==> src/rtl/led_pwm_dimmer.sv <==
// Multi-channel LED PWM dimmer: per-channel brightness targets with
// period-aligned updates and an optional one-step-per-FADE_DIV-periods ramp.
module led_pwm_dimmer #(
    parameter int unsigned N_CH     = 16,
    parameter int unsigned DUTY_W   = 8,
    parameter int unsigned PRESC    = 784,
    parameter int unsigned FADE_DIV = 4,
    localparam int unsigned CH_W    = (N_CH > 1) ? $clog2(N_CH) : 1
) (
    input  logic              clk,
    input  logic              rst,
    input  logic [N_CH-1:0]   led_on,
    input  logic              wr_en,
    input  logic [CH_W-1:0]   wr_ch,
    input  logic [DUTY_W-1:0] wr_duty,
    input  logic              fade_en,
    output logic [N_CH-1:0]   led_pwm,
    output logic              period_start,
    output logic              busy
);

    localparam int unsigned PRESC_W = (PRESC > 1) ? $clog2(PRESC) : 1;
    localparam int unsigned FADE_W  = (FADE_DIV > 1) ? $clog2(FADE_DIV) : 1;

    localparam logic [PRESC_W-1:0] PRESC_LAST = PRESC_W'(PRESC - 1);
    localparam logic [DUTY_W-1:0]  PWM_MAX    = DUTY_W'((1 << DUTY_W) - 2);
    localparam logic [FADE_W-1:0]  FADE_LAST  = FADE_W'(FADE_DIV - 1);

    logic [PRESC_W-1:0] presc_cnt;
    logic [DUTY_W-1:0]  pwm_cnt;
    logic [FADE_W-1:0]  fade_cnt;
    logic [DUTY_W-1:0]  cur [N_CH];
    logic [DUTY_W-1:0]  tgt [N_CH];

    logic tick;
    logic period_end;
    logic fade_step;

    // Timebase decode: PWM tick, last tick of the period, fade step period.
    always_comb begin
        tick       = (presc_cnt == PRESC_LAST);
        period_end = tick && (pwm_cnt == PWM_MAX);
        fade_step  = (fade_cnt == FADE_LAST);
    end

    // Prescaler, PWM counter and period-start pulse.
    always_ff @(posedge clk) begin
        if (rst) begin
            presc_cnt    <= '0;
            pwm_cnt      <= '0;
            period_start <= 1'b0;
        end else begin
            period_start <= period_end;
            if (tick) begin
                presc_cnt <= '0;
                if (pwm_cnt == PWM_MAX) begin
                    pwm_cnt <= '0;
                end else begin
                    pwm_cnt <= pwm_cnt + DUTY_W'(1);
                end
            end else begin
                presc_cnt <= presc_cnt + PRESC_W'(1);
            end
        end
    end

    // Fade period counter runs on every period boundary, ramp mode or not.
    always_ff @(posedge clk) begin
        if (rst) begin
            fade_cnt <= '0;
        end else if (period_end) begin
            if (fade_step) begin
                fade_cnt <= '0;
            end else begin
                fade_cnt <= fade_cnt + FADE_W'(1);
            end
        end
    end

    // Target registers; an index with no matching channel writes nothing.
    always_ff @(posedge clk) begin
        if (rst) begin
            for (int i = 0; i < int'(N_CH); i++) begin
                tgt[i] <= '0;
            end
        end else if (wr_en) begin
            for (int i = 0; i < int'(N_CH); i++) begin
                if (wr_ch == CH_W'(i)) begin
                    tgt[i] <= wr_duty;
                end
            end
        end
    end

    // Active duty changes only at a period boundary so a period is never cut.
    always_ff @(posedge clk) begin
        if (rst) begin
            for (int i = 0; i < int'(N_CH); i++) begin
                cur[i] <= '0;
            end
        end else if (period_end) begin
            for (int i = 0; i < int'(N_CH); i++) begin
                if (!fade_en) begin
                    cur[i] <= tgt[i];
                end else if (fade_step) begin
                    if (cur[i] < tgt[i]) begin
                        cur[i] <= cur[i] + DUTY_W'(1);
                    end else if (cur[i] > tgt[i]) begin
                        cur[i] <= cur[i] - DUTY_W'(1);
                    end
                end
            end
        end
    end

    // Registered PWM compare; led_on gates without waiting for a boundary.
    always_ff @(posedge clk) begin
        if (rst) begin
            led_pwm <= '0;
        end else begin
            for (int i = 0; i < int'(N_CH); i++) begin
                led_pwm[i] <= led_on[i] && (pwm_cnt < cur[i]);
            end
        end
    end

    // Any channel still away from its target.
    always_comb begin
        busy = 1'b0;
        for (int i = 0; i < int'(N_CH); i++) begin
            if (cur[i] != tgt[i]) begin
                busy = 1'b1;
            end
        end
    end

endmodule

==> config.mk <==
export PLATFORM = ihp-sg13g2
export DESIGN_NAME = led_pwm_dimmer
export DESIGN_NICKNAME = d
export VERILOG_FILES = /design/src/rtl/led_pwm_dimmer.sv
export SDC_FILE = /design/constraint.sdc
export NUM_CORES = 1
export LEC_CHECK = 0
export BUFFER_PORTS_ARGS = -buffer_cell sg13g2_buf_2
export CORE_MARGIN = 20
export CORE_UTILIZATION = 62
export CTS_BUF_LIST = sg13g2_buf_8
export DETAILED_ROUTE_END_ITERATION = 10
export GPL_TIMING_DRIVEN = 0
export PLACE_DENSITY = 0.91
export REMOVE_ABC_BUFFERS = 1
export SETUP_SLACK_MARGIN = 0.1
export SLEW_MARGIN = 10
export SYNTH_ARGS = -nofsm -noshare
export SYNTH_HDL_FRONTEND = slang
export SYNTH_SLANG_ARGS = --single-unit
==> constraint.sdc <==
create_clock -name clk -period 2.2 [get_ports clk]
set_input_delay 0.11 -clock clk [delete_from_list [all_inputs] [get_ports clk]]
set_output_delay 0.11 -clock clk [all_outputs]
set_load 0.05 [all_outputs]
---- Yosys cells after proc, flatten, opt, wreduce, memory -nomap -nowiden ----
Memories as Yosys holds them, arrays and structs flattened.
Cells that the tools add are included.
operators by class
  add/sub/neg operators ................... 35
  $mul .................................... 0
  divide/modulo/power cells ............... 0
  order comparisons ....................... 48
  equal/unequal tests ..................... 34
  shift operators ......................... 0
  multiplexer cells ....................... 360
  bitwise gates (word level) .............. 64
  reduce and logical (&&, ||, !) cells .... 19
operator list
  cell                   number
  $mux 8                 65
  $mux 1                 294
  $lt 8x8->1             32
  $add 8x1->8 const B    17
  $gt 8x8->1             16
  $ne 8x8->1             16
  $sub 8x1->8 const B    16
  $or 1x1->1             64
  $eq 4x4->1 const B     8
  $logic_and 1x1->1      17
  $eq 4x3->1 const B     4
  $add 10x1->10 const B  1
  $eq 10x10->1 const B   1
  $eq 4x2->1 const B     2
  $eq 8x8->1 const B     1
  $eq 4x1->1 const B     1
  $logic_not 4->1        1
  $add 2x1->2 const B    1
  $eq 2x2->1 const B     1
  $mux 2                 1
  $reduce_or 2->1        1
storage, ports and cells
  register bits after elaboration ......... 37
  latch bits .............................. 0
  bits in writable memories ............... 256
  memory bits (read-only) ................. 0
  output and inout bits ................... 18
  word-level logic and storage cells ...... 567
  memories ................................ 2
memories
  memory  depth  bits a word  rd ports  clocked after memory_dff  wr ports  line  RTL
  cur     16     8            16        0                         16        32    logic [DUTY_W-1:0] cur [N_CH];
  tgt     16     8            16        0                         16        33    logic [DUTY_W-1:0] tgt [N_CH];

---- Depth between registers and ports, before layout ----
Gate-level depths: netlist of run 1.
  depth after elaboration ................. 17
  mapped depth ............................ 15

---- Worst setup path before layout of run 1 ----
No wires, ideal clock.
  kind .................................... register to register
  from .................................... register pwm_cnt[3]
  to ...................................... memory cur[7][1] (netlist: cur[0][57])
  setup time .............................. 0.117 ns
  data arrival time ....................... 1.582 ns
  path slack .............................. 0.501 ns
  stages on the path, launching flop included .. 15
  path buffers ............................ 6
  cell sequence ........................... dfrbpq_1 buf_8 and4_1 buf_2 nand4_1 buf_4 nor4_2 buf_8 nand2_2 buf_8 or2_1 buf_8 mux2_1 o21ai_1 a21o_1
RTL lines
  element                 line  RTL
  from (decl)             30    logic [DUTY_W-1:0] pwm_cnt;
  from (signal assigned)  59    pwm_cnt <= pwm_cnt + DUTY_W'(1);
  to (decl)               32

==> run metrics, run 1 <==
Slew headroom between 70% and 80%; number of remaining DRC errors 0; Tcrit/Tclk final slightly below 100%; power density over the cells between 200 and 250 mW/mm2; RSZ-0062 raised after global routing true; CP max FO 7; Clk pin slew, worst setup/hold paths around 40 ps; Clock Path Buffers 3; fin crit period around 2100 ps; largest cells by area after synthesis dfrbpq_1, o21ai_1, nand2_1; Worst Max-Slew Pin Slew between 700 and 800 ps; num rows 68; n_diodes 0; Pleak 1555 nW; cell type with the highest aggregate area in the netlist dfrbpq_1; nature of the critical path startpoint register; critical path's largest stage delay around 230 ps; CTS Root Cell buf_8; Total Wirelength 110600 um; die height roughly 300 um; Post-DRT Antenna Nets 0; max-capacitance violation count 0; area share of the largest cell type after synthesis between 30% and 40%; Post-Syn Area about 0.043 mm2; core footprint approximately 0.068 mm2; Req. time, crit path between 2000 and 2500 ps; first-pass GRT wire length 158700 um; CTS tree built; dpl hpwl roughly 77000 um; cts bufs inserted 46; Yosys warning total 1; Power Total between 10 and 15 mW; tap cells 0; setup TNS 0 ps; largest net degree at the start of global routing 9; Post-Syn Area per Cell 12.88 um2; layout cell share with drive strength beyond 1 approximately 8.3%; final setup vio count 0; fin nets approximately 3700; FMAX 471.6 MHz; run status completed; initial antenna violation count 0; crit-path cells buf_16, buf_16, and4_1, nand4_1, buf_2, buf_8, nor3_2, buf_2, buf_8, buf_16, buf_16, nand2_2, buf_8, or2_2, o21ai_1, nand2_1, o21ai_1; critical path launch point pwm_cnt[2]$_SDFFE_PP0P_; Initial Util a little under two thirds; full die area 0.09198 mm2; Hold Path Origin rst; max-fanout violation count 0; commonest non-fill, non-tap cell in the layout nand2_1; Syn Inst Count roughly 3300; Setup Skew 19.52 ps; via count 25470; most frequent CP cell buf_16; Slew Viols, Final 0; TritonRoute pass-1 iters 5; WL per Instance roughly 30 um; crit path kind reg2reg; Arr. time, crit path ~2300 ps; Clock Sinks just under 300; GR Util All Layers about 15%; Peak VDD IR between 8 and 9 mV; Crit Reg-Reg Startpoint pwm_cnt[2]$_SDFFE_PP0P_; clock latency on the worst-skew pair between 300 and 400 ps; Slowest cell on crit path dfrbpq_2; FF+latch count, synth 293; I/O pin total 50; CP Capture Type register; H-tree Lvls 3; commonest cells after routing, fill and taps aside nand2_1, o21ai_1, tiehi; P&R area growth vs syn 9.593%; fillers 3191; Hold/Removal Path Class in2reg; vias in the first global route about 22000; gpl congestion around 0.50; I/O Buffers 49; First DRT Iteration DRCs roughly 2700; distinct cell type count after synthesis 36; sequential share of the synthesized area 33.40%; Congestion Overflow GR 0; Die Span X slightly above 300 um; Hold Vio Cnt, Final 0; Vias/cell 6.941
[worst max-delay path: cells and delay by family, from the launching register on]
family                 cells  cell delay [ps]
AO/OA/AOI/OAI              2              190
buffers and inverters      9              830
flip-flops                 1              230
AND/OR/NAND/NOR            6              730
[sequential cells by signal (all words and copies together) (netlist names)]
register / count
cur: 128
tgt: 128
period_start: 1
presc_cnt: 10
fade_cnt: 2
pwm_cnt: 8
led_pwm: 16
[cell type report]
cell class                 count  area [um2]  area share [%]
clock buffer                  49        1156           2.454
sequential                   293       14380           30.53
clock inverter                 3       16.33         0.03467
inverter                     158       878.2           1.865
multi-input combinational   2438       24050           51.07
timing repair buffer         436        4489           9.531
tie                          293        2126           4.515
[what timing repair did]
| item | 4_1_cts | 5_1_grt |
|---|---|---|
| hold buffers | 6 | 0 |
| hold endpoints to repair | 6 | 0 |
| pin swaps | 23 | 38 |
| endpoints found under the setup margin | 152 | 117 |
| setup buffers | 62 | 58 |
| resized for setup | 154 | 97 |
[Yosys cell counts (all sizes together)]
master and n:
or2 29, a21o 34, nor2 256, a22oi 85, nand3b 28, dfrbpq 293
a21oi 207, inv 158, tiehi 1, and4 16, xor2 74, mux2 72
o21ai 348, nand2 408, nor3 147, nand3 116, a221oi 89, nand4 47
nor4 46, buf 446, and3 18, xnor2 69, nand2b 109, and2 67
or4 14, or3 9, nor2b 150
[logic make-up (layout without fill, tap and decap cells)]
| group | after synthesis | after routing | synth area share, % |
|---|---|---|---|
| multiplexers | 72 | 72 | 3.040 |
| buffers and inverters | 604 | 646 | 11.25 |
| XOR/XNOR | 143 | 143 | 4.830 |
| AND/OR/NAND/NOR | 1460 | 1460 | 29.59 |
| AO/OA/AOI/OAI | 763 | 763 | 17.87 |
| other | 1 | 293 | 0.01689 |
| flip-flops | 293 | 293 | 33.40 |
[final timing paths]
| check | cells after the start | end | slack, ps |
|---|---|---|---|
| worst min-delay path | 3 | tgt[1][35]$_DFFE_PP_ | 60 |
| worst max-delay path | 17 | cur[1][47]$_SDFFCE_PP0P_ | 80 |
| worst max register to register | 17 | cur[1][47]$_SDFFCE_PP0P_ | 80 |
| worst min register to register | 2 | cur[0][50]$_SDFFCE_PN0P_ | 320 |
[metrics by stage]
step                      instances  cell area [um2]  hold WS [ps]  utilization (%)  setup slack, ps
after floorplan                3182            41130         162.7                -            -1306
after global placement         3231            41580         265.2            61.49            -4684
after detailed placement       3493            43480         267.3            64.30            -1823
after CTS                      3612            45970         55.17            67.99            99.50
after global routing           3670            47100         44.24            69.66            8.779
final                          3670            47100         64.80            69.66            79.71
[layer usage]
layer | track usage (%) | wire length (um)
Metal4 | 2.788 | 17160
Metal2 | 35.47 | 48170
Metal3 | 21.63 | 44130
Metal5 | 0.1406 | 1104
[report_power, final]
part | internal, mW | switching, mW
Combinational | 0.258 | 0.515
Sequential | 7.26 | 0.0332
Clock | 1.65 | 1.47
No activity file was read; power rests on OpenSTA's default activity.
==> inputs of run 2 (changes only) <==
HOLD_SLACK_MARGIN = 0.12   (was unset)
==> run 2 against run 1 <==
Compared with the run above: the run now ends with negative setup slack unresolved; non-clock buffer count rose by 10; fmax decreased by 3.6%; clock power is essentially flat; highest routed layer unchanged.
==> run metrics, run 2 (synthesized netlist as in run 1, its figures left out) <==
run status complete, but fails checks; failing checks negative setup slack; CTS tree built; Metal4 WL post-DR 17010 um (-0.85%); Peak VDD IR 8.413 mV (+4.0%); most frequent CP cell buf_16; full die area 0.09198 mm2 (unchanged); Slowest cell on crit path dfrbpq_2; P_int 9.169 mW (about the same); final setup vio count 1 (+1); Slew Viols, Final 0 (unchanged); fin nets 3708 (+0.27%); crit path kind reg2reg; critical path's largest stage delay 230 ps (about the same); Placement Setup Slack -1823 ps (unchanged); WL Metal3 44870 um (+1.7%); nature of the critical path startpoint register; Tcrit/Tclk final 100.0% (+3.6 points); Sw Share 18.10% (+0.075 points); clock latency on the worst-skew pair 310 ps (about the same); number of remaining DRC errors 0 (unchanged); RSZ-0062 raised after global routing true; H-tree Lvls 3 (unchanged); CP max FO 7 (unchanged); Clock Sinks 293 (unchanged); Clock Path Buffers 3 (unchanged); dpl hpwl 77110 um (unchanged); First DRT Iteration DRCs 2723 (+2.3%); Post-Place Cells 3493 (unchanged); die height 303.3 um (unchanged); crit-path cells buf_16, buf_16, and4_1, nand4_1, buf_2, buf_8, nor3_2, buf_2, buf_8, buf_16, buf_16, nand2_2, buf_8, or2_2, o21ai_1, nand3_1, nand3_1; first-pass GRT wire length 158900 um (about the same); Worst Max-Slew Pin Slew 680.9 ps (-41.46 ps); Crit path max-delay family simple AND/OR/NAND/NOR gates; I/O pin total 50 (unchanged); Slew headroom 72.85% (+1.7 points); Pleak 1550 nW (-0.29%); via count 25650 (+0.69%); commonest cells after routing, fill and taps aside nand2_1, o21ai_1, tiehi; Total Wirelength 111700 um (+1.0%); cts bufs inserted 46 (unchanged); I/O Buffers 49 (unchanged); CP Buf/Inv Count 9 (unchanged); Congestion Overflow GR 0 (unchanged); P_sw 2.027 mW (+0.58%); power density over the cells 237.0 mW/mm2 (-0.14%); tap cells 0 (unchanged); biggest regs cur (128), tgt (128), led_pwm (16); Metal2 wire length 48760 um (+1.2%); Clock power frac 27.9% (about the same); Die Span X 303.3 um (unchanged); Arr. time, crit path 2390 ps (+90 ps); gpl congestion 0.5021 (unchanged); layout cell share with drive strength beyond 1 8.261% (-0.023 points); Req. time, crit path 2390 ps (about the same); combinational group share of total power 7.0% (about the same); post-layout worst setup margin -0.3202 ps (-80.03 ps); core footprint 0.06761 mm2 (unchanged); TritonRoute pass-1 iters 5 (unchanged); Post-DRT Antenna Nets 0 (unchanged); P&R area growth vs syn 9.930%; max-fanout violation count 0 (unchanged); setup TNS -0.3202 ps (-0.3202 ps); Vias/cell 6.970 (+0.42%); initial antenna violation count 0 (unchanged); Hold Vio Cnt, Final 0 (unchanged); Clk pin slew, worst setup/hold paths 40 ps (about the same); n_diodes 0 (unchanged); GR Util All Layers 14.60% (about the same); fin crit period 2200 ps (+80.03 ps); vias in the first global route 22290 (+0.20%); Hold/Removal Path Class in2reg; largest net degree at the start of global routing 9 (unchanged); Sequential Power Share 65.1% (about the same); num rows 68 (unchanged); Setup Skew 16.17 ps (-3.346 ps); commonest non-fill, non-tap cell in the layout nand2_1; Initial Util 63.56% (unchanged); hold_ws 151.7 ps (+86.89 ps); FMAX 454.5 MHz (-3.6%); max-capacitance violation count 0 (unchanged); Power Total 11.20 mW (+0.17%); CTS Root Cell buf_8; CP Capture Type register; WL per Instance 30.35 um (+0.75%); non-filler cells, final 3680 (+0.27%)
-- run 2: cell type report --
cell class,instances,area (um2)
sequential,293,14380
multi-input combinational,2438,24050
clock inverter,3,16.33
tie,293,2126
clock buffer,49,1156
timing repair buffer,446,4634
inverter,158,878.2
fill,3172,20370
-- run 2: final timing paths --
path                       startpoint                  endpoint  slack [ps]  cells past startpoint
max           pwm_cnt[3]$_SDFFE_PP0P_  cur[1][42]$_SDFFCE_PP0P_        -0.3                     17
min                               rst      tgt[1][47]$_DFFE_PP_         150                      3
max reg2reg   pwm_cnt[3]$_SDFFE_PP0P_  cur[1][42]$_SDFFCE_PP0P_        -0.3                     17
min reg2reg  cur[0][50]$_SDFFCE_PN0P_  cur[0][50]$_SDFFCE_PN0P_         310                      2
-- run 2: per-stage QoR --
stage / instance area, um2 / utilization [%]
floorplan: 41130 / -
detailed placement: 43480 / 64.30
CTS: 46100 / 68.18
global route: 47240 / 69.87
finish: 47240 / 69.87
global placement: 41580 / 61.49
-- run 2: per-layer routing --
layer	GRT usage [%]	up-vias	part of all wire [%]
Metal1	-	11850	-
Metal2	35.44	11470	44
Metal3	21.66	2204	40
Metal4	2.844	118	15
Metal5	0.1406	-	0.94
-- run 2: power groups by stage --
stage	registers [mW]	logic (mW)	clock network, mW
6_report	7.29	0.783	3.12
5_1_grt	7.29	0.844	3.28
4_1_cts	7.29	0.714	3.06
3_5_place_dp	7.36	0.665	0
3_3_place_gp	7.37	0.602	0
2_1_floorplan	7.36	0.397	0
-- run 2: repair_timing --
action	in CTS	in global routing
endpoints found under the setup margin	152	117
gates cloned	0	0
hold buffers	14	0
endpoints found under the hold margin	14	0
gates resized for setup	154	97
setup buffers	62	60
pin swaps	23	38
-- run 2: worst min-delay path, delay by kind of cell --
family | cells | cell delay (ps)
AO/OA/AOI/OAI | 1 | 60
buffers and inverters | 2 | 230
==> inputs of run 3 (changes only) <==
==> constraint.sdc (replaced) <==
create_clock -name clk -period 2.2 [get_ports clk]
set_input_delay 0.44 -clock clk [delete_from_list [all_inputs] [get_ports clk]]
set_output_delay 0.44 -clock clk [all_outputs]
set_load 0.05 [all_outputs]
==> run 3 against run 2 <==
Compared with the run above: the flow still finishes with violations (negative setup slack); flip-flop and latch count unchanged; sequential share of layout area decreased by 1.0 points; register-to-register slack got worse by 160 ps; clock power up 1%; combinational power is 9.3% higher; cell count increased by 2.9%; via count grew 5.9%; non-clock buffer count up 105; cell area up 3.7%; sequential power is essentially flat; critical path type unchanged; largest power group unchanged.
==> run metrics, run 3 (synthesized netlist as in run 1, its figures left out) <==
run status complete, but fails checks; failing checks negative setup slack; RSZ-0062 raised after global routing true; First DRT Iteration DRCs 3061 (+12%); via count 27170 (+5.9%); Total Wirelength 121700 um (+9.0%); nature of the critical path startpoint register; power density over the cells 230.9 mW/mm2 (-2.6%); Final Cell Area 0.04898 mm2 (+3.7%); I/O Buffers 49 (unchanged); first-pass GRT wire length 160300 um (+0.88%); max-fanout violation count 0 (unchanged); Clock Path Buffers 3 (unchanged); Pleak 1514 nW (-2.4%); Req. time, crit path 2380 ps (about the same); vias in the first global route 22480 (+0.85%); FMAX 423.5 MHz (-6.8%); Slew Viols, Final 0 (unchanged); WL per Instance 32.16 um (+6.0%); commonest non-fill, non-tap cell in the layout nand2_1; Setup Skew 19.27 ps (+3.095 ps); num rows 68 (unchanged); commonest cells after routing, fill and taps aside nand2_1, o21ai_1, buf_1; WL Metal3 46800 um (+4.3%); cts bufs inserted 46 (unchanged); Arr. time, crit path 2540 ps (+150 ps); Hold Vio Cnt, Final 0 (unchanged); post-layout worst setup margin -161.2 ps (-160.8 ps); gpl congestion 0.5021 (unchanged); dpl cell area 0.04348 mm2 (unchanged); setup TNS -1052 ps (-1052 ps); final setup vio count 11 (+10); fin nets 3813 (+2.8%); TritonRoute pass-1 iters 5 (unchanged); Die Span X 303.3 um (unchanged); dpl hpwl 77110 um (unchanged); Clk pin slew, worst setup/hold paths 40 ps (about the same); Slew headroom 71.44% (-1.4 points); initial antenna violation count 0 (unchanged); Metal4 WL post-DR 22730 um (+34%); n_diodes 0 (unchanged); full die area 0.09198 mm2 (unchanged); core footprint 0.06761 mm2 (unchanged); CTS Hold Buffers Added 0 (-14); P&R area growth vs syn 13.97%; crit path kind reg2reg; Initial Util 63.56% (unchanged); Vias/cell 7.179 (+3.0%); die height 303.3 um (unchanged); clock latency on the worst-skew pair 320 ps (about the same); Post-DRT Antenna Nets 0 (unchanged); Congestion Overflow GR 0 (unchanged); Metal2 wire length 50340 um (+3.2%); largest net degree at the start of global routing 9 (unchanged); Tcrit/Tclk final 107.3% (+7.3 points); Clock Sinks 293 (unchanged); Hold/Removal Path Class in2reg; layout cell share with drive strength beyond 1 10.67% (+2.4 points); Placement Setup Slack -2153 ps (-330.0 ps); max-capacitance violation count 0 (unchanged); Peak VDD IR 6.299 mV (-25%); CP max FO 8 (+1); fin crit period 2361 ps (+160.8 ps); CTS Root Cell buf_8; CTS tree built; Worst Max-Slew Pin Slew 716.1 ps (+35.20 ps); CP Capture Type register; GR Util All Layers 14.74% (+0.14 points); H-tree Lvls 3 (unchanged); I/O pin total 50 (unchanged); Power Total 11.31 mW (+0.99%); number of remaining DRC errors 0 (unchanged); biggest regs cur (128), tgt (128), led_pwm (16); tap cells 0 (unchanged); Max Used Layer Metal5
run 3: cell count changes in the layout (fill, tap and decap cells not counted), moves of 9 or more:
cell,change
nand2_2,+9
nand2_1,-9
buf_8,+13
buf_1,+73
dlygate4sd3_1,-14
buf_2,+23
dfrbpq_1,-15
buf_16,+17
dfrbpq_2,+15
run 3: cell type report:
cell class / instances / area (um2)
Multi-Input combinational cell: 2438 / 24260
Fill cell: 2900 / 18640
Sequential cell: 293 / 14400
Timing Repair Buffer: 551 / 6120
Tie cell: 293 / 2126
Clock buffer: 49 / 1156
Inverter: 158 / 896.3
Clock inverter: 3 / 16.33
run 3: path summary, 6_finish.rpt:
kind,start,end,slack (ps),cells past startpoint
hold reg to reg,cur[0][39]$_SDFFCE_PN0P_,cur[0][39]$_SDFFCE_PN0P_,320,2
setup / recovery,cur[0][53]$_SDFFCE_PN0P_,cur[0][52]$_SDFFCE_PN0P_,-160,22
setup reg to reg,cur[0][53]$_SDFFCE_PN0P_,cur[0][52]$_SDFFCE_PN0P_,-160,22
hold / removal,led_on[6],led_pwm[6]$_SDFF_PP0_,280,3
run 3: what timing repair did:
item                       CTS  global route
gates resized for setup    221           183
setup endpoints to repair  169           117
pin swaps                   39            85
setup buffers               96           145
run 3: worst max-delay path, stage by stage, from the launching register on:
cell,delay (ps)
dfrbpq_1,230
buf_4,150
o21ai_1,110
nor3_2,120
nand4_1,140
buf_1,100
buf_1,70
buf_1,70
buf_1,80
buf_1,80
buf_1,70
buf_1,90
buf_1,110
buf_1,100
buf_1,70
buf_2,80
buf_8,80
nand2_2,60
buf_2,90
nor3_2,30
a21o_1,120
o21ai_1,100
o21ai_1,90
run 3: report_power, final:
group / internal [mW] / total (mW) / switching (mW)
clock network: 1.65 / 3.16 / 1.51
registers: 7.26 / 7.29 / 0.0327
logic: 0.296 / 0.856 / 0.560
total: 9.20 / 11.3 / 2.11
run 3: layer usage:
layer,global-route usage [%],up-vias
Metal1,-,12070
Metal2,35.45,11990
Metal3,21.99,2873
Metal4,3.217,242
Metal5,0,-
run 3: metrics by stage:
stage | instances | util (%) | hold slack (ps)
finish | 3785 | 72.44 | 282.8
CTS | 3640 | 68.95 | 258.2
detailed placement | 3493 | 64.30 | 293.4
global route | 3785 | 72.44 | 247.5
global placement | 3231 | 61.49 | 293.5
floorplan | 3182 | - | 269.0
